This design was run with a modified .lib file in place of the original IHP SG13G2 PDK's. Gate delays, capacitances and power were changed (see the excerpt below), so these are not the results of the original IHP SG13G2. The PDK's .lef, .gds and wire RC files are unchanged.

==> config.mk <==
export PLATFORM = ihp-sg13g2
export DESIGN_NAME = wb_rr_arbiter
export DESIGN_NICKNAME = d
export VERILOG_FILES = /design/src/rtl/lc3b_types.sv /design/src/rtl/rr_pick.sv /design/src/rtl/wb_rr_arbiter.sv
export SDC_FILE = /design/constraint.sdc
export NUM_CORES = 1
export LEC_CHECK = 0
export BUFFER_PORTS_ARGS = -buffer_cell sg13g2_buf_1
export CAP_MARGIN = 20
export CORE_AREA = 24 24 375 378
export DETAILED_ROUTE_END_ITERATION = 8
export DIE_AREA = 0 0 399 402
export LIB_FILES = /design/modified/sg13g2_stdcell_typ_1p20V_25C.lib
export SYNTH_ARGS = -nofsm -noshare
export SYNTH_HDL_FRONTEND = slang
export SYNTH_HIERARCHICAL = 1
export SYNTH_SLANG_ARGS = --single-unit
==> constraint.sdc <==
create_clock -name CLK -period 1.5 [get_ports CLK]
set_clock_uncertainty 0.1 [all_clocks]
set_input_delay 0.075 -clock CLK [delete_from_list [all_inputs] [get_ports CLK]]
set_output_delay 0.075 -clock CLK [all_outputs]
set_load 0.005 [all_outputs]
==> src/rtl/lc3b_types.sv <==
// Shared types for the wishbone round-robin memory arbiter: FSM states,
// requester indices and small index helpers.
package lc3b_types;

  typedef enum logic [1:0] {
    ST_IDLE    = 2'd0,
    ST_GRANT   = 2'd1,
    ST_RELEASE = 2'd2
  } arb_state_t;

  typedef logic [1:0] arb_req_t;

  localparam int unsigned NUM_REQ = 3;

  localparam arb_req_t REQ_IC = 2'd0;
  localparam arb_req_t REQ_DC = 2'd1;
  localparam arb_req_t REQ_PF = 2'd2;

  function automatic logic [NUM_REQ-1:0] req_onehot(input arb_req_t idx);
    logic [NUM_REQ-1:0] one;
    one = {{(NUM_REQ-1){1'b0}}, 1'b1};
    return one << idx;
  endfunction

  function automatic arb_req_t req_after(input arb_req_t base, input int unsigned step);
    return arb_req_t'((32'(base) + step) % NUM_REQ);
  endfunction

endpackage

==> src/rtl/rr_pick.sv <==
// Combinational round-robin picker: nearest requester after last_owner wins,
// last_owner itself has lowest priority.
module rr_pick
  import lc3b_types::*;
(
  input  logic [NUM_REQ-1:0] req,
  input  arb_req_t           last_owner,
  output logic [NUM_REQ-1:0] gnt,
  output arb_req_t           idx
);

  arb_req_t cand;

  always_comb begin
    gnt  = '0;
    idx  = REQ_IC;
    cand = REQ_IC;
    // Farthest candidate first, so the nearest hit overwrites and wins.
    for (int unsigned k = NUM_REQ; k >= 1; k--) begin
      cand = req_after(last_owner, k);
      if (req[cand]) begin
        gnt = req_onehot(cand);
        idx = cand;
      end
    end
  end

endmodule

==> src/rtl/wb_rr_arbiter.sv <==
// Three-requester wishbone arbiter (icache, dcache, prefetcher) onto one memory
// port: round-robin ownership, one-cycle release gap, abort and timeout handling.
module wb_rr_arbiter
  import lc3b_types::*;
#(
  parameter int unsigned TIMEOUT = 64
) (
  input  logic         CLK,
  input  logic         rst_n,

  input  logic         icache_arb_cyc,
  input  logic         icache_arb_stb,
  input  logic [11:0]  icache_arb_adr,
  input  logic [15:0]  icache_arb_sel,
  input  logic [127:0] icache_arb_dat_m,
  output logic [127:0] icache_arb_dat_s,
  output logic         icache_arb_ack,
  output logic         icache_arb_rty,

  input  logic         dcache_arb_cyc,
  input  logic         dcache_arb_stb,
  input  logic         dcache_arb_we,
  input  logic [11:0]  dcache_arb_adr,
  input  logic [15:0]  dcache_arb_sel,
  input  logic [127:0] dcache_arb_dat_m,
  output logic [127:0] dcache_arb_dat_s,
  output logic         dcache_arb_ack,
  output logic         dcache_arb_rty,

  input  logic         pf_arb_cyc,
  input  logic         pf_arb_stb,
  input  logic [11:0]  pf_arb_adr,
  input  logic [15:0]  pf_arb_sel,
  input  logic [127:0] pf_arb_dat_m,
  output logic [127:0] pf_arb_dat_s,
  output logic         pf_arb_ack,
  output logic         pf_arb_rty,

  output logic         arb_mem_cyc,
  output logic         arb_mem_stb,
  output logic         arb_mem_we,
  output logic [11:0]  arb_mem_adr,
  output logic [15:0]  arb_mem_sel,
  output logic [127:0] arb_mem_dat_m,
  input  logic [127:0] arb_mem_dat_s,
  input  logic         arb_mem_ack,

  output logic [2:0]   grant,
  output logic         timeout_err
);

  localparam int unsigned CW = (TIMEOUT > 1) ? $clog2(TIMEOUT) : 1;
  localparam logic [CW-1:0] WAIT_LAST = CW'(TIMEOUT - 1);

  arb_state_t          state_q, state_d;
  arb_req_t            owner_q, owner_d;
  arb_req_t            last_owner_q, last_owner_d;
  logic [CW-1:0]       wait_q, wait_d;
  logic                err_q, err_d;

  logic [NUM_REQ-1:0]  req_stb;
  logic [NUM_REQ-1:0]  pick_gnt;
  arb_req_t            pick_idx;

  logic                in_grant;
  logic                own_stb;
  logic                own_cyc;
  logic                ack_fwd;

  assign req_stb = {pf_arb_stb, dcache_arb_stb, icache_arb_stb};

  rr_pick u_pick (
    .req        (req_stb),
    .last_owner (last_owner_q),
    .gnt        (pick_gnt),
    .idx        (pick_idx)
  );

  always_comb begin
    unique case (owner_q)
      REQ_IC: begin
        own_stb       = icache_arb_stb;
        own_cyc       = icache_arb_cyc;
        arb_mem_adr   = icache_arb_adr;
        arb_mem_sel   = icache_arb_sel;
        arb_mem_dat_m = icache_arb_dat_m;
      end
      REQ_DC: begin
        own_stb       = dcache_arb_stb;
        own_cyc       = dcache_arb_cyc;
        arb_mem_adr   = dcache_arb_adr;
        arb_mem_sel   = dcache_arb_sel;
        arb_mem_dat_m = dcache_arb_dat_m;
      end
      default: begin
        own_stb       = pf_arb_stb;
        own_cyc       = pf_arb_cyc;
        arb_mem_adr   = pf_arb_adr;
        arb_mem_sel   = pf_arb_sel;
        arb_mem_dat_m = pf_arb_dat_m;
      end
    endcase
  end

  always_comb begin
    state_d      = state_q;
    owner_d      = owner_q;
    last_owner_d = last_owner_q;
    wait_d       = wait_q;
    err_d        = err_q;
    unique case (state_q)
      ST_IDLE: begin
        if (|pick_gnt) begin
          state_d = ST_GRANT;
          owner_d = pick_idx;
          wait_d  = '0;
        end
      end
      ST_GRANT: begin
        // Any exit (ack, abort, timeout) rotates priority past this owner.
        if (!own_stb || arb_mem_ack || (wait_q == WAIT_LAST)) begin
          state_d      = ST_RELEASE;
          last_owner_d = owner_q;
          if (own_stb && !arb_mem_ack) begin
            err_d = 1'b1;
          end
        end else begin
          wait_d = wait_q + 1'b1;
        end
      end
      ST_RELEASE: state_d = ST_IDLE;
      default:    state_d = ST_IDLE;
    endcase
  end

  always_ff @(posedge CLK) begin
    if (!rst_n) begin
      state_q      <= ST_IDLE;
      owner_q      <= REQ_IC;
      last_owner_q <= REQ_PF;
      wait_q       <= '0;
      err_q        <= 1'b0;
    end else begin
      state_q      <= state_d;
      owner_q      <= owner_d;
      last_owner_q <= last_owner_d;
      wait_q       <= wait_d;
      err_q        <= err_d;
    end
  end

  assign in_grant    = (state_q == ST_GRANT);
  assign arb_mem_stb = in_grant & own_stb;
  assign arb_mem_cyc = in_grant & own_cyc;
  assign arb_mem_we  = in_grant & (owner_q == REQ_DC) & dcache_arb_we;
  assign ack_fwd     = in_grant & own_stb & arb_mem_ack;

  assign icache_arb_ack = ack_fwd & (owner_q == REQ_IC);
  assign dcache_arb_ack = ack_fwd & (owner_q == REQ_DC);
  assign pf_arb_ack     = ack_fwd & (owner_q == REQ_PF);

  assign icache_arb_rty = icache_arb_stb & ~icache_arb_ack;
  assign dcache_arb_rty = dcache_arb_stb & ~dcache_arb_ack;
  assign pf_arb_rty     = pf_arb_stb & ~pf_arb_ack;

  assign icache_arb_dat_s = arb_mem_dat_s;
  assign dcache_arb_dat_s = arb_mem_dat_s;
  assign pf_arb_dat_s     = arb_mem_dat_s;

  assign grant       = in_grant ? req_onehot(owner_q) : '0;
  assign timeout_err = err_q;

endmodule
==> ihp-sg13g2_excerpts/config.mk <==
# From ihp-sg13g2/config.mk (excerpt)
# A value set with ?= is a default, which the design's own settings replace.
export DONT_USE_CELLS += \
sg13g2_lgcp_1 \
sg13g2_sighold \
sg13g2_slgcp_1 \
sg13g2_dfrbp_2
export IO_PLACER_V ?= Metal2
export IO_PLACER_H ?= Metal3
export CORE_MARGIN ?= 17.5
export PLACE_DENSITY ?= 0.65
export MIN_ROUTING_LAYER    ?= Metal2
export MAX_ROUTING_LAYER    ?= Metal5
==> ihp-sg13g2_excerpts/tech.lef <==
# From ihp-sg13g2/lef/sg13g2_tech.lef (excerpt)
LAYER Metal2
  TYPE ROUTING ;
  DIRECTION VERTICAL ;
  PITCH 0.48 ;
  WIDTH 0.20 ;
END Metal2
LAYER Metal3
  TYPE ROUTING ;
  DIRECTION HORIZONTAL ;
  PITCH 0.42 ;
  WIDTH 0.20 ;
END Metal3
LAYER Metal4
  TYPE ROUTING ;
  DIRECTION VERTICAL ;
  PITCH 0.48 ;
  WIDTH 0.20 ;
END Metal4
LAYER Metal5
  TYPE ROUTING ;
  DIRECTION HORIZONTAL ;
  PITCH 0.42 ;
  WIDTH 0.20 ;
END Metal5
# From ihp-sg13g2/lef/sg13g2_stdcell.lef (excerpt)
SITE CoreSite
  CLASS CORE ;
  SIZE 0.48 BY 3.78 ;
END CoreSite
==> ihp-sg13g2_excerpts/setRC.tcl <==
# From ihp-sg13g2/setRC.tcl (excerpt)
# kohm/um and pF/um, for estimates until the routed wires are extracted.
set_layer_rc -layer Metal2 -resistance 2.53519E-03 -capacitance 1.69121E-04
set_layer_rc -layer Metal3 -resistance 1.54329E-03 -capacitance 1.82832E-04
set_layer_rc -layer Metal4 -resistance 6.31424E-04 -capacitance 1.66454E-04
set_layer_rc -layer Metal5 -resistance 6.84051E-04 -capacitance 8.57431E-05
set_wire_rc -signal -resistance 2.07259E-03 -capacitance 1.73072E-04
set_wire_rc -clock -resistance 2.48603E-03 -capacitance 1.44812E-04
==> ihp-sg13g2_excerpts/modified/cells.lib <==
/* Modified .lib (not the original IHP SG13G2 values) */
/* An excerpt, not the whole library; the values are the modified ones that the flow read. Cells:
   for some kinds of gate, the type with the most total area after synthesis (run 1). It also covers
   part of the worst setup path after synthesis (run 1). Some of that path's arcs have their delay
   table, with only the index points near the path's slews and loads. Further tables are examples,
   with their first few index points only. Other cells, attributes and tables are omitted. */
/* /design/modified/sg13g2_stdcell_typ_1p20V_25C.lib (modified) */
library (sg13g2_stdcell_typ_1p20V_25C) {
  delay_model : table_lookup;
  capacitive_load_unit (1,pf);
  leakage_power_unit : "1pW";
  time_unit : "1ns";
  voltage_unit : "1V";
  nom_voltage : 1.2;
  power_lut_template (POWER_7x7ds1) {
    variable_1 : input_transition_time;
    variable_2 : total_output_net_capacitance;
  }
  lu_table_template (TIMING_DELAY_7x7ds1) {
    variable_1 : input_net_transition;
    variable_2 : total_output_net_capacitance;
  }
  cell (sg13g2_a21oi_1) {
    area : 9.072;
    cell_leakage_power : 228.954;
    pin (Y) {
      direction : "output";
      function : "!((A1*A2)+B1)";
      timing () {
        related_pin : "A2";
        timing_sense : negative_unate;
        timing_type : combinational;
        cell_rise (TIMING_DELAY_7x7ds1) {
          index_1 ("0.0186, 0.0966");
          index_2 ("0.001, 0.0234, 0.039");
          values ( \
            "0.0368135, 0.124922, 0.185455", \
            "0.0556934, 0.147157, 0.207784" \
          );
        }
      }
      internal_power () {
        related_pin : "B1";
        rise_power (POWER_7x7ds1) {
          index_1 ("0.0186, 0.0966");
          index_2 ("0.001, 0.0234");
          values ( \
            "0.00218273, 0.00261823", \
            "0.00212488, 0.00237601" \
          );
        }
      }
    }
    pin (A1) {
      direction : "input";
      capacitance : 0.00379754;
    }
    pin (A2) {
      direction : "input";
      capacitance : 0.00384236;
    }
    pin (B1) {
      direction : "input";
      capacitance : 0.00362665;
    }
  }
  cell (sg13g2_and2_1) {
    area : 9.072;
    cell_leakage_power : 272.468;
    pin (X) {
      direction : "output";
      function : "(A*B)";
    }
    pin (A) {
      direction : "input";
      capacitance : 0.00249171;
    }
    pin (B) {
      direction : "input";
      capacitance : 0.0024854;
    }
  }
  cell (sg13g2_and3_1) {
    area : 12.7008;
    pin (X) {
      direction : "output";
      function : "(A*B*C)";
      timing () {
        related_pin : "B";
        timing_sense : positive_unate;
        timing_type : combinational;
        cell_fall (TIMING_DELAY_7x7ds1) {
          index_1 ("0.0186, 0.0966");
          index_2 ("0.001, 0.0234");
          values ( \
            "0.046617, 0.087543", \
            "0.0727736, 0.114443" \
          );
        }
      }
    }
    pin (A) {
      direction : "input";
      capacitance : 0.00248501;
    }
    pin (B) {
      direction : "input";
      capacitance : 0.00246412;
    }
    pin (C) {
      direction : "input";
      capacitance : 0.00247203;
    }
  }
  cell (sg13g2_buf_1) {
    area : 7.2576;
    cell_leakage_power : 194.158;
    pin (X) {
      direction : "output";
      function : "A";
      timing () {
        related_pin : "A";
        timing_sense : positive_unate;
        timing_type : combinational;
        cell_rise (TIMING_DELAY_7x7ds1) {
          index_1 ("0.0186, 0.0966, 0.174");
          index_2 ("0.001, 0.0234, 0.039");
          values ( \
            "0.0452278, 0.104937, 0.144591", \
            "0.0755066, 0.135797, 0.175516", \
            "0.0944471, 0.155409, 0.195052" \
          );
        }
      }
      internal_power () {
        related_pin : "A";
        rise_power (POWER_7x7ds1) {
          index_1 ("0.0186, 0.0966, 0.174");
          index_2 ("0.001, 0.0234");
          values ( \
            "0.00765732, 0.00820672", \
            "0.00729369, 0.00774401", \
            "0.00734459, 0.00767494" \
          );
        }
      }
    }
    pin (A) {
      direction : "input";
      capacitance : 0.0027387;
    }
  }
  cell (sg13g2_dfrbpq_1) {
    area : 48.9888;
    cell_leakage_power : 617.724;
    pin (Q) {
      direction : "output";
      function : "IQ";
      timing () {
        related_pin : "CLK";
        timing_sense : non_unate;
        timing_type : rising_edge;
        cell_rise (TIMING_DELAY_7x7ds1) {
          index_1 ("0.0186, 0.0966");
          index_2 ("0.001, 0.0234");
          values ( \
            "0.132865, 0.188323", \
            "0.164801, 0.220747" \
          );
        }
      }
    }
    pin (CLK) {
      direction : "input";
      capacitance : 0.00304665;
    }
    pin (D) {
      direction : "input";
      capacitance : 0.00156158;
    }
    pin (RESET_B) {
      direction : "input";
      capacitance : 0.00559533;
    }
    ff (IQ,IQN) {
      clear : "RESET_B'";
      clocked_on : "CLK";
      next_state : "D";
    }
  }
  cell (sg13g2_inv_1) {
    area : 5.4432;
    cell_leakage_power : 98.285;
    pin (Y) {
      direction : "output";
      function : "!(A)";
      timing () {
        related_pin : "A";
        timing_sense : negative_unate;
        timing_type : combinational;
        cell_rise (TIMING_DELAY_7x7ds1) {
          index_1 ("0.0186, 0.0966, 0.174");
          index_2 ("0.001, 0.0234, 0.039");
          values ( \
            "0.0137783, 0.0568809, 0.0858518", \
            "0.0266884, 0.0853439, 0.115469", \
            "0.0331377, 0.10789, 0.141529" \
          );
        }
      }
    }
    pin (A) {
      direction : "input";
      capacitance : 0.00272408;
    }
  }
  cell (sg13g2_mux2_1) {
    area : 18.144;
    cell_leakage_power : 357.192;
    pin (X) {
      direction : "output";
      function : "(!S*A0)+(S*A1)";
      timing () {
        related_pin : "A0";
        timing_sense : positive_unate;
        timing_type : combinational;
        cell_rise (TIMING_DELAY_7x7ds1) {
          index_1 ("0.0186, 0.0966, 0.174");
          index_2 ("0.001, 0.0234, 0.039");
          values ( \
            "0.0567666, 0.107509, 0.139404", \
            "0.0822841, 0.133266, 0.16523", \
            "0.0996486, 0.151272, 0.183339" \
          );
        }
      }
    }
    pin (A0) {
      direction : "input";
      capacitance : 0.00297519;
    }
    pin (A1) {
      direction : "input";
      capacitance : 0.00308653;
    }
    pin (S) {
      direction : "input";
      capacitance : 0.00540383;
    }
  }
  cell (sg13g2_nand2_1) {
    area : 7.2576;
    cell_leakage_power : 108.057;
    pin (Y) {
      direction : "output";
      function : "!(A*B)";
      timing () {
        related_pin : "A";
        timing_sense : negative_unate;
        timing_type : combinational;
        cell_rise (TIMING_DELAY_7x7ds1) {
          index_1 ("0.0186, 0.0966");
          index_2 ("0.001, 0.0234, 0.039");
          values ( \
            "0.0140852, 0.0538534, 0.0806595", \
            "0.0270975, 0.0802981, 0.10806" \
          );
        }
      }
    }
    pin (A) {
      direction : "input";
      capacitance : 0.00317452;
    }
    pin (B) {
      direction : "input";
      capacitance : 0.00327593;
    }
  }
  cell (sg13g2_nor2_1) {
    area : 7.2576;
    cell_leakage_power : 92.8743;
    pin (Y) {
      direction : "output";
      function : "!(A+B)";
    }
    pin (A) {
      direction : "input";
      capacitance : 0.00322312;
    }
    pin (B) {
      direction : "input";
      capacitance : 0.0030942;
    }
  }
  cell (sg13g2_nor2b_1) {
    area : 9.072;
    pin (Y) {
      direction : "output";
      function : "!(A+!B_N)";
      timing () {
        related_pin : "B_N";
        timing_sense : positive_unate;
        timing_type : combinational;
        cell_rise (TIMING_DELAY_7x7ds1) {
          index_1 ("0.0186, 0.0966");
          index_2 ("0.001, 0.0234, 0.039");
          values ( \
            "0.0819553, 0.231647, 0.334013", \
            "0.120189, 0.270163, 0.372844" \
          );
        }
      }
    }
    pin (A) {
      direction : "input";
      capacitance : 0.00309889;
    }
    pin (B_N) {
      direction : "input";
      capacitance : 0.00240189;
    }
  }
  cell (sg13g2_nor3_1) {
    area : 9.072;
    pin (Y) {
      direction : "output";
      function : "!(A+B+C)";
      timing () {
        related_pin : "A";
        timing_sense : negative_unate;
        timing_type : combinational;
        cell_fall (TIMING_DELAY_7x7ds1) {
          index_1 ("0.0186, 0.0966");
          index_2 ("0.001, 0.0234");
          values ( \
            "0.0316953, 0.0897177", \
            "0.0672665, 0.143267" \
          );
        }
      }
      timing () {
        related_pin : "C";
        timing_sense : negative_unate;
        timing_type : combinational;
        cell_rise (TIMING_DELAY_7x7ds1) {
          index_1 ("0.0186, 0.0966");
          index_2 ("0.001, 0.0234");
          values ( \
            "0.0626658, 0.291729", \
            "0.0911179, 0.325265" \
          );
        }
      }
    }
    pin (A) {
      direction : "input";
      capacitance : 0.00319164;
    }
    pin (B) {
      direction : "input";
      capacitance : 0.0032036;
    }
    pin (C) {
      direction : "input";
      capacitance : 0.00307269;
    }
  }
  cell (sg13g2_o21ai_1) {
    area : 9.072;
    cell_leakage_power : 165.898;
    pin (Y) {
      direction : "output";
      function : "!((A1+A2)*B1)";
      timing () {
        related_pin : "A2";
        timing_sense : negative_unate;
        timing_type : combinational;
        cell_fall (TIMING_DELAY_7x7ds1) {
          index_1 ("0.0186, 0.0966");
          index_2 ("0.001, 0.0234, 0.039");
          values ( \
            "0.0436479, 0.148377, 0.219625", \
            "0.0694478, 0.187303, 0.25947" \
          );
        }
      }
      internal_power () {
        related_pin : "B1";
        rise_power (POWER_7x7ds1) {
          index_1 ("0.0186, 0.0966, 0.174");
          index_2 ("0.001, 0.0234");
          values ( \
            "0.00162257, 0.00211461", \
            "0.00147563, 0.00188848", \
            "0.00161769, 0.00174989" \
          );
        }
      }
    }
    pin (A1) {
      direction : "input";
      capacitance : 0.00300068;
    }
    pin (A2) {
      direction : "input";
      capacitance : 0.00297313;
    }
    pin (B1) {
      direction : "input";
      capacitance : 0.00285657;
    }
  }
  cell (sg13g2_or3_1) {
    area : 12.7008;
    cell_leakage_power : 157.281;
    pin (X) {
      direction : "output";
      function : "(A+B+C)";
      timing () {
        related_pin : "A";
        timing_sense : positive_unate;
        timing_type : combinational;
        cell_rise (TIMING_DELAY_7x7ds1) {
          index_1 ("0.0186, 0.0966");
          index_2 ("0.001, 0.0234, 0.039");
          values ( \
            "0.0529362, 0.108402, 0.144244", \
            "0.0864624, 0.142251, 0.178061" \
          );
        }
      }
    }
    pin (A) {
      direction : "input";
      capacitance : 0.00223104;
    }
    pin (B) {
      direction : "input";
      capacitance : 0.00217376;
    }
    pin (C) {
      direction : "input";
      capacitance : 0.00206665;
    }
  }
  cell (sg13g2_tiehi) {
    area : 7.2576;
    cell_leakage_power : 66.1954;
    pin (L_HI) {
      direction : "output";
      function : "1";
    }
  }
}
Results with the modified .lib:
### The excerpt's cells in the synthesized netlist (run 1)

Instances and area:

| cell | count | area (um2) |
|---|---|---|
| buf_1 | 457 | 3316.7 |
| a21oi_1 | 171 | 1551.3 |
| o21ai_1 | 165 | 1496.9 |
| and2_1 | 164 | 1487.8 |
| nand2_1 | 164 | 1190.2 |
| dfrbpq_1 | 13 | 636.9 |
| mux2_1 | 4 | 72.6 |
| nor2_1 | 8 | 58.1 |
| inv_1 | 9 | 49.0 |
| nor2b_1 | 5 | 45.4 |
| and3_1 | 3 | 38.1 |
| nor3_1 | 4 | 36.3 |
| or3_1 | 1 | 12.7 |
| tiehi | 1 | 7.3 |
| types not in the excerpt (14) | 29 | 330.2 |
| all cells | 1198 | 10329.4 |

### Worst setup path after synthesis (run 1), arc by arc

Ideal clock, no wire load.

| launch | value |
|---|---|
| path type | register to register |
| clock arrival at the launching flip-flop | 0.0000 ns |

Arcs:

| cell | pins | transitions | input transition (ns) | output load (pF) | arc delay (ns) | output arrival (ns) |
|---|---|---|---|---|---|---|
| dfrbpq_1 | CLK -> Q | rise -> rise | 0.0000 | 0.0167 | 0.1640 | 0.1640 |
| nor2b_1 | B_N -> Y | rise -> rise | 0.0658 | 0.0070 | 0.1451 | 0.3091 |
| o21ai_1 | A2 -> Y | rise -> fall | 0.0916 | 0.0038 | 0.0823 | 0.3914 |
| a21oi_1 | A2 -> Y | fall -> rise | 0.0483 | 0.0032 | 0.0526 | 0.4440 |
| nor3_1 | A -> Y | rise -> fall | 0.0373 | 0.0050 | 0.0513 | 0.4953 |
| nor3_1 | C -> Y | fall -> rise | 0.0486 | 0.0192 | 0.2609 | 0.7562 |
| o21ai_1 | A1 -> Y | rise -> fall | 0.3117 | 0.0024 | 0.1309 | 0.8871 |
| and3_1 | B -> X | fall -> fall | 0.0776 | 0.0016 | 0.0675 | 0.9545 |

| at the end point | value |
|---|---|
| data arrival time | 0.9545 ns |
| data required time | 1.3019 ns |
| setup slack | 0.3473 ns |

Results with the modified .lib:
==> flow_summary_export.csv, run 1 <==
group,metric,value,unit
sta,rsz0062_at_grt,"no",
cells_and_area,drive_gt1_frac,0.0327,
floorplan,well_tap_count,0,
cells_and_area,area_delta_synth_final,27.9,%
hold_path,hp-class,"in2out",
critical_path,path_buf_inv,5,
critical_path,required,1.32,ns
floorplan,dieArea,0.160,mm2
sta,finalSetupViolCount,0,
route,vias,9264,
grt,antenna_found_initial,43,
clock_network,cts_made_buffers,3,
route,wl_per_cell,69.7,um
run,cap_violations,0,
synthesis,synth_area_leaders,"buf_1, a21oi_1, o21ai_1, and2_1, nand2_1",
place,port_buffers,646,
synthesis,avgSynthCellArea,8.62,um2
floorplan,initial_utilization,0.0837,
cells_and_area,fillers,9588,
critical_path,slowest_delay,0.27,ns
cells_and_area,ff_latch_area,639,um2
synthesis,yosysWarnings,4,
critical_path,critPathMaxFanout,8,
grt,grt_overflow_total,0,
cells_and_area,multi_input_area,0.00624,mm2
sta,layout_min_cycle_time,1.38,ns
sta,fin_setup_tns,0,ns
synthesis,seq_area_frac_synth,0.0617,
place,routabilityCongestion,0.662,
cells_and_area,layout_common_cells,"buf_1, a21oi_1, o21ai_1",
route,firstDrtPassIters,4,
place,place.detailed.hpwl,102000,um
clock_network,h-tree-depth,1,
route,ant_nets,0,
clock_network,clock-sinks,13,
grt,grt_pass1_wl,128000,um
power,ir_drop,6.98,mV
critical_path,arrival,1.20,ns
synthesis,syn-cell-area,0.0103,mm2
critical_path,worstSetupPathType,"reg2out",
sta,finalMaxSlewViolations,0,
floorplan,rows,93,
synthesis,yosysTopAreaCell,"buf_1",
power,power_density,215,mW/mm2
critical_path,cpLargestDelayFamily,"buffers and inverters",
clock_network,clk_path_buf_depth,2,
synthesis,synth_top_area_frac,0.321,
sta,hold_violations,0,
clock_network,postCtsHoldBufs,0,
grt,grt_max_degree,9,
critical_path,cp-start-kind,"register",
clock_network,path_clk_slew,0.02,ns
floorplan,die_x,399,um
grt,grt_pass1_vias,9478,
place,pre_cts_ws,-0.0605,ns
route,wl,107000,um
cells_and_area,final_common_cell,"buf_1",
clock_network,clk_latency,0.11,ns
route,viasPerCell,6.01,
cells_and_area,final_nets,2135,
outcome,status,"complete, no violations",
sta,maxSlewHeadroom,0.853,
sta,fin_crit_sh,0.917,
sta,fmax,727,MHz
critical_path,slowest_stage,"dfrbpq_1",
synthesis,yosysUniqueCellTypes,28,
clock_network,cts_tree,"done",
floorplan,coreArea,0.123,mm2
floorplan,die_h,402,um
route,drt_iter0_markers,584,
sta,drv_fanout,0,
sta,worst_pin_slew,0.370,ns
grt,grt.total_usage,0.0825,
synthesis,ys_ff_latch,13,
critical_path,end_kind,"primary output",
clock_network,clock-root-buffer,"buf_16",
power,p_leak,7930,nW
critical_path,crit_chain,"buf_16 > buf_2 > buf_1 > buf_2 > o21ai_1 > buf_1",
sta,setup_ws,0.124,ns
synthesis,syn-instance-count,1198,
route,drcViolationCount,0,
floorplan,io_pins,1159,
worst reg2reg max path: cells and delay by family (launching register included):
family / cells / stage delay (ns)
AO/OA/AOI/OAI: 3 / 0.30
flip-flops: 1 / 0.19
AND/OR/NAND/NOR: 4 / 0.62
state kept, by name, summed over array words and instances, names as in the netlist:
signal,cells
owner_q,2
wait_q,6
last_owner_q,2
state_q,2
timeout_err,1
Yosys cell counts:
cell,n
nor2b_2,1
nor2_1,8
nand3_1,4
tiehi,1
and4_1,1
nor3_1,4
buf_8,1
and2_1,164
buf_4,1
nor4_1,1
a221oi_1,1
nor2b_1,5
buf_2,5
a21oi_1,171
nand2_2,1
inv_1,9
nand3b_1,1
or3_1,1
and3_1,3
nand4_1,2
nand2_1,164
nand2b_1,6
o21ai_1,165
a21o_1,2
nor3_2,2
mux2_1,4
dfrbpq_1,13
buf_1,457
logic make-up after synthesis:
| group | share of synthesized area |
|---|---|
| other | 0.000703 |
| and+or+nand+nor | 0.298 |
| AOI/OAI and AO/OA | 0.299 |
| buffers and inverters | 0.334 |
| DFF | 0.0617 |
| muxes | 0.00703 |
final timing paths:
kind	start	end	slack, ns	cells past startpoint
min reg2reg	timeout_err$_SDFFE_PN0P_	timeout_err$_SDFFE_PN0P_	0.14	2
min	arb_mem_dat_s[68]	pf_arb_dat_s[68]	0.05	0
max	owner_q[1]$_SDFFE_PN0P_	arb_mem_adr[6]	0.12	6
max reg2reg	last_owner_q[0]$_SDFFE_PN0P_	wait_q[4]$_SDFFE_PN0P_	0.20	7
power breakdown:
part	switching, W	total, W	internal, W
Clock	0.000124	0.000540	0.000408
Sequential	0.0000120	0.000436	0.000424
Combinational	0.000974	0.00186	0.000888
through the flow:
stage                     power, W   util  instance area (um2)  hold WS (ns)  instances
after detailed placement   0.00230  0.105                12900        0.0500       1522
final                      0.00284  0.107                13200        0.0500       1541
after global placement     0.00229  0.105                12900        0.0500       1522
after global routing       0.00305  0.107                13200        0.0501       1541
after floorplan            0.00140      -                10400        0.0828       1210
after CTS                  0.00286  0.106                13100        0.0500       1526
per-layer routing:
metal	wire length, um	vias up	global-route usage
Metal5	2230	-	0.00733
Metal4	3700	76	0.00926
Metal3	54100	393	0.150
Metal2	47400	4626	0.164
Metal1	-	4169	-
area by class of cell:
class,count,share of cell area
Clock buffer,4,0.0110
Sequential cell,13,0.0484
Antenna cell,13,0.00536
Tie cell,13,0.00714
Inverter,9,0.00385
Multi-Input combinational cell,711,0.472
Timing Repair Buffer,778,0.452
what timing repair did:
item / CTS / global route
setup buffers: 0 / 2
pin swaps: 1 / 2
setup endpoints to repair: 13 / 33
gates resized for setup: 7 / 9
Power figures use the tool's default switching activity.
==> run 2, diff against run 1 <==
--- a/config.mk
+++ b/config.mk
@@ -8,8 +8,10 @@
 export BUFFER_PORTS_ARGS = -buffer_cell sg13g2_buf_1
 export CAP_MARGIN = 20
 export CORE_AREA = 24 24 375 378
+export CTS_CLUSTER_DIAMETER = 120
 export DETAILED_ROUTE_END_ITERATION = 8
 export DIE_AREA = 0 0 399 402
+export GPL_ROUTABILITY_DRIVEN = 0
 export LIB_FILES = /design/modified/sg13g2_stdcell_typ_1p20V_25C.lib
 export SYNTH_ARGS = -nofsm -noshare
 export SYNTH_HDL_FRONTEND = slang
==> constraint.sdc (replaced) <==
create_clock -name CLK -period 1.45 [get_ports CLK]
set_clock_uncertainty 0.1 [all_clocks]
set_input_delay 0.0725 -clock CLK [delete_from_list [all_inputs] [get_ports CLK]]
set_output_delay 0.0725 -clock CLK [all_outputs]
set_load 0.005 [all_outputs]
Results with the modified .lib:
==> flow_summary_export.csv, run 2 (synthesis results as in run 1) <==
group,metric,value,unit
outcome,status,"finished with violations",
outcome,failed_checks,"max-fanout violations",
critical_path,r2r-start,"last_owner_q[0]$_SDFFE_PN0P_",
grt,grt.total_usage,0.0827,
grt,metal2_usage,0.167,
sta,worst_pin_slew,0.348,ns
floorplan,dieArea,0.160,mm2
critical_path,critPathMaxFanout,8,
floorplan,die_x,399,um
grt,grt_pass1_vias,9641,
power,p_leak,7940,nW
sta,layout_min_cycle_time,1.33,ns
clock_network,h-tree-depth,1,
clock_network,path_clk_slew,0.02,ns
critical_path,rrSetupSlack,0.15,ns
hold_path,hp-class,"in2out",
route,ant_nets,0,
sta,drv_fanout,1,
run,cap_violations,0,
clock_network,clock-sinks,13,
route,wl,108000,um
clock_network,cts_tree,"done",
hold_path,min_from,"arb_mem_dat_s[68]",
place,place_area,0.0128,mm2
critical_path,arrival,1.16,ns
floorplan,coreArea,0.123,mm2
sta,hold_violations,0,
clock_network,post-cts-setup-buffer-count,0,
place,port_buffers,646,
power,power_density,222,mW/mm2
floorplan,initial_utilization,0.0837,
cells_and_area,top_register,"wait_q",
grt,grt_use_metal3,0.150,
cells_and_area,largest_reg_flops,6,
floorplan,io_pins,1159,
critical_path,cp-start-kind,"register",
clock_network,postCtsHoldBufs,0,
sta,fmax,751,MHz
sta,finalSetupViolCount,0,
sta,finalMaxSlewViolations,0,
critical_path,required,1.28,ns
route,viasPerCell,6.16,
critical_path,reg2reg_depth,9,
route,wl_per_cell,70.0,um
sta,maxSlewHeadroom,0.861,
cells_and_area,layout_common_cells,"buf_1, a21oi_1, o21ai_1",
grt,antenna_found_initial,40,
floorplan,die_h,402,um
route,drt_iter0_markers,704,
floorplan,rows,93,
cells_and_area,final_common_cell,"buf_1",
hold_path,min_to,"pf_arb_dat_s[68]",
route,firstDrtPassIters,5,
sta,fin_crit_sh,0.918,
critical_path,end_kind,"primary output",
critical_path,worstSetupPathType,"reg2out",
cells_and_area,fin_util,0.106,
floorplan,well_tap_count,0,
cells_and_area,final_area,0.0131,mm2
sta,rsz0062_at_grt,"no",
clock_network,clk_path_buf_depth,2,
cells_and_area,area_delta_synth_final,26.7,%
cells_and_area,drive_gt1_frac,0.0256,
sta,fin_setup_tns,0,ns
grt,busiest_layer,"Metal2",
grt,grt_pass1_wl,128000,um
place,place.detailed.hpwl,103000,um
grt,grt_max_degree,9,
route,vias,9490,
hold_path,hold_path_depth,0,
grt,grt_overflow_total,0,
grt,globalRoutemetal4Util,0.00781,
cells_and_area,final_nets,2132,
power,ir_drop,5.98,mV
clock_network,cts_made_buffers,3,
critical_path,r2r_end,"wait_q[2]$_SDFFE_PN0P_",
clock_network,clock-root-buffer,"buf_16",
clock_network,clk_latency,0.11,ns
route,drcViolationCount,0,
==> run 2: cell types whose count changed in the layout (fill, tap and decap cells not counted), sizes merged <==
cell,before,now
antennanp,13,15
buf,782,779
==> run 2: worst max-delay path by stage <==
stage | start | end | slack (ns) | cells after the start
after floorplan | last_owner_q[0]$_SDFFE_PN0P_ | wait_q[4]$_SDFFE_PN0P_ | 0.30 | 7
after global placement | owner_q[0]$_SDFFE_PN0P_ | arb_mem_we | 0.05 | 7
after detailed placement | owner_q[0]$_SDFFE_PN0P_ | arb_mem_we | 0.07 | 7
after CTS | owner_q[0]$_SDFFE_PN0P_ | arb_mem_dat_m[85] | 0.02 | 8
after global routing | state_q[0]$_SDFFE_PN0P_ | icache_arb_rty | 0.03 | 6
final | owner_q[0]$_SDFFE_PN0P_ | arb_mem_sel[13] | 0.12 | 8
==> run 2: worst max-delay path, cell delays in order, from the launching register on <==
cell and delay (ns):
dfrbpq_2 0.19, buf_8 0.09, buf_1 0.09, buf_4 0.11, buf_1 0.13, and2_1 0.08, a21oi_1 0.02, o21ai_1 0.20
buf_1 0.14
==> run 2: final cells by class <==
| type | instances | area [um2] |
|---|---|---|
| Multi-Input combinational cell | 711 | 6240 |
| Sequential cell | 13 | 640 |
| Fill cell | 9593 | 110000 |
| Timing Repair Buffer | 775 | 5840 |
| Tie cell | 13 | 94.3 |
| Antenna cell | 15 | 81.6 |
| Clock buffer | 4 | 145 |
| Inverter | 9 | 49.0 |
==> run 2: where the power goes <==
| part | internal [W] | switching, W | total [W] |
|---|---|---|---|
| clock network | 0.000422 | 0.000119 | 0.000549 |
| registers | 0.000439 | 0.0000141 | 0.000453 |
| logic | 0.000890 | 0.00101 | 0.00190 |
| total | 0.00175 | 0.00115 | 0.00291 |
==> run 2: stage by stage <==
stage / total power, W / setup WS, ns / std cells / hold slack (ns)
2_1_floorplan: 0.00144 / 0.297 / 1210 / 0.0778
3_3_place_gp: 0.00235 / 0.0541 / 1521 / 0.0450
3_5_place_dp: 0.00236 / 0.0659 / 1521 / 0.0450
4_1_cts: 0.00291 / 0.0231 / 1525 / 0.0450
5_1_grt: 0.00311 / 0.0267 / 1539 / 0.0451
6_report: 0.00291 / 0.119 / 1540 / 0.0450
==> run 2: metal layers <==
metal	wire length, um	vias to the layer above
Metal3	54200	437
Metal4	3760	76
Metal5	2050	-
Metal1	-	4167
Metal2	47800	4810
==> run 2: what timing repair did <==
item,in CTS,in global routing
endpoints found under the hold margin,0,0
setup endpoints to repair,5,23
pin swaps,0,1
resized for setup,2,5
cloned,0,0
==> run 3, diff against run 2 <==
--- a/config.mk
+++ b/config.mk
@@ -12,6 +12,7 @@
 export DETAILED_ROUTE_END_ITERATION = 8
 export DIE_AREA = 0 0 399 402
 export GPL_ROUTABILITY_DRIVEN = 0
+export GPL_TIMING_DRIVEN = 0
 export LIB_FILES = /design/modified/sg13g2_stdcell_typ_1p20V_25C.lib
 export SYNTH_ARGS = -nofsm -noshare
 export SYNTH_HDL_FRONTEND = slang
Results with the modified .lib:
==> flow_summary_export.csv, run 3 (synthesis results as in run 1) <==
group,metric,value,unit
cells_and_area,final_common_cell,"buf_1",
grt,grt_pass1_vias,12100,
critical_path,rrSetupSlack,0.13,ns
critical_path,required,1.28,ns
floorplan,rows,93,
grt,grt_max_degree,9,
clock_network,cts_tree,"done",
hold_path,min_from,"rst_n",
cells_and_area,area_delta_synth_final,90.3,%
route,wl_per_cell,57.1,um
critical_path,slowest_stage,"o21ai_1",
sta,hold_ws,0.0900,ns
sta,fmax,708,MHz
sta,finalSetupViolCount,0,
grt,grt.total_usage,0.102,
sta,setup_ws,0.0379,ns
sta,layout_min_cycle_time,1.41,ns
hold_path,min_to,"state_q[1]$_SDFFE_PN0P_",
floorplan,well_tap_count,0,
place,dp.cells,2309,
floorplan,initial_utilization,0.0837,
critical_path,r2r-start,"last_owner_q[0]$_SDFFE_PN0P_",
grt,grt_overflow_total,0,
critical_path,critPathMaxFanout,8,
grt,antenna_found_initial,39,
sta,fin_setup_tns,0,ns
critical_path,end_kind,"primary output",
clock_network,cts_made_buffers,3,
clock_network,h-tree-depth,1,
place,place.detailed.hpwl,127000,um
critical_path,worstSetupPathType,"reg2out",
route,viasPerCell,5.42,
cells_and_area,drive_gt1_frac,0.0465,
critical_path,r2r_end,"wait_q[4]$_SDFFE_PN0P_",
critical_path,arrival,1.24,ns
cells_and_area,final_nets,2932,
sta,worst_pin_slew,0.334,ns
floorplan,coreArea,0.123,mm2
route,drcViolationCount,0,
clock_network,clk_path_buf_depth,2,
place,pre_cts_ws,-1.04,ns
clock_network,clock-root-buffer,"buf_16",
critical_path,path_buf_inv,7,
route,drt_iter0_markers,1123,
hold_path,hold_path_depth,3,
clock_network,postCtsHoldBufs,0,
cells_and_area,fillers,9497,
critical_path,cp-start-kind,"register",
power,ir_drop,2.75,mV
route,ant_nets,0,
clock_network,clock-sinks,13,
route,wl,133000,um
run,cap_violations,0,
cells_and_area,instances_no_fill,2339,
sta,rsz0062_at_grt,"yes",
hold_path,hp-class,"in2reg",
floorplan,die_h,402,um
cells_and_area,largest_reg_flops,6,
critical_path,cp_common_cell,"buf_8",
cells_and_area,layout_common_cells,"buf_1, a21oi_1, o21ai_1",
power,power_density,204,mW/mm2
sta,finalMaxSlewViolations,0,
critical_path,reg2reg_depth,8,
route,firstDrtPassIters,5,
place,port_buffers,1029,
critical_path,crit_chain,"buf_8 > buf_8 > buf_4 > buf_8 > buf_1 > buf_4 > o21ai_1 > buf_1",
floorplan,io_pins,1159,
grt,grt_pass1_wl,160000,um
power,total_power,0.00402,W
outcome,status,"complete, no violations",
route,vias,12700,
critical_path,slowest_delay,0.23,ns
cells_and_area,top_register,"wait_q",
sta,hold_violations,0,
sta,drv_fanout,0,
floorplan,die_x,399,um
sta,fin_crit_sh,0.974,
floorplan,dieArea,0.160,mm2
clock_network,path_clk_slew,0.02,ns
critical_path,cpLargestDelayFamily,"buffers and inverters",
power,p_leak,7580,nW
sta,maxSlewHeadroom,0.867,
clock_network,clk_latency,0.11,ns
[run 3: cell count changes in the layout (fill, tap and decap cells not counted), moves of 8 or more]
| cell | change |
|---|---|
| buf_8 | +12 |
| buf_2 | +17 |
| nand2_2 | +8 |
| buf_16 | +9 |
| buf_1 | +741 |
| buf_4 | +21 |
| nand2_1 | -8 |
[run 3: where the power goes]
group / switching [W] / internal [W]
combinational: 0.00150 / 0.00151
clock: 0.000125 / 0.000422
sequential: 0.0000112 / 0.000439
[run 3: worst max-delay path by stage]
stage	from	end	slack, ns	cells past startpoint
3_3_place_gp	owner_q[0]$_SDFFE_PN0P_	arb_mem_dat_m[99]	-0.51	7
4_1_cts	owner_q[0]$_SDFFE_PN0P_	arb_mem_dat_m[84]	-0.02	9
3_5_place_dp	owner_q[0]$_SDFFE_PN0P_	arb_mem_dat_m[110]	-1.04	9
6_report	owner_q[1]$_SDFFE_PN0P_	arb_mem_dat_m[80]	0.04	8
5_1_grt	owner_q[0]$_SDFFE_PN0P_	arb_mem_dat_m[85]	-0.03	10
2_1_floorplan	last_owner_q[0]$_SDFFE_PN0P_	wait_q[4]$_SDFFE_PN0P_	0.30	7
[run 3: area by class of cell]
type                    count  area, um2  share of cell area
diodes                     14       76.2             0.00388
flip-flops and latches     13        640              0.0326
tie cells                  13       94.3             0.00480
repair buffers           1112       8610               0.438
plain buffers             463       3750               0.191
inverters                   9       61.7             0.00314
multi-input cells         711       6280               0.319
clock buffers               4        145             0.00738
[run 3: tightest hold or removal path, delay by kind of cell]
| kind | cells | cell delay [ns] |
|---|---|---|
| AOI/OAI and AO/OA | 1 | 0.02 |
| and+or+nand+nor | 1 | 0.05 |
| buffers and inverters | 1 | 0.13 |
[run 3: through the flow]
stage / util / cell area, um2
after global placement: 0.145 / 17900
after floorplan: - / 10400
after CTS: 0.155 / 19200
final: 0.159 / 19700
after detailed placement: 0.149 / 18400
after global routing: 0.159 / 19700
[run 3: metal layers]
metal | vias to the layer above | share of wire | GRT usage | wire length [um]
Metal3 | 754 | 0.49 | 0.178 | 65100
Metal2 | 6073 | 0.45 | 0.217 | 60200
Metal5 | - | 0.0088 | 0.00595 | 1170
Metal4 | 68 | 0.052 | 0.00789 | 6940
Metal1 | 5779 | - | - | -
[run 3: what timing repair did]
action	in CTS	in global routing
setup endpoints to repair	160	77
resized for setup	131	43
setup buffers	5	8
endpoints found under the hold margin	0	0
pin swaps	9	10
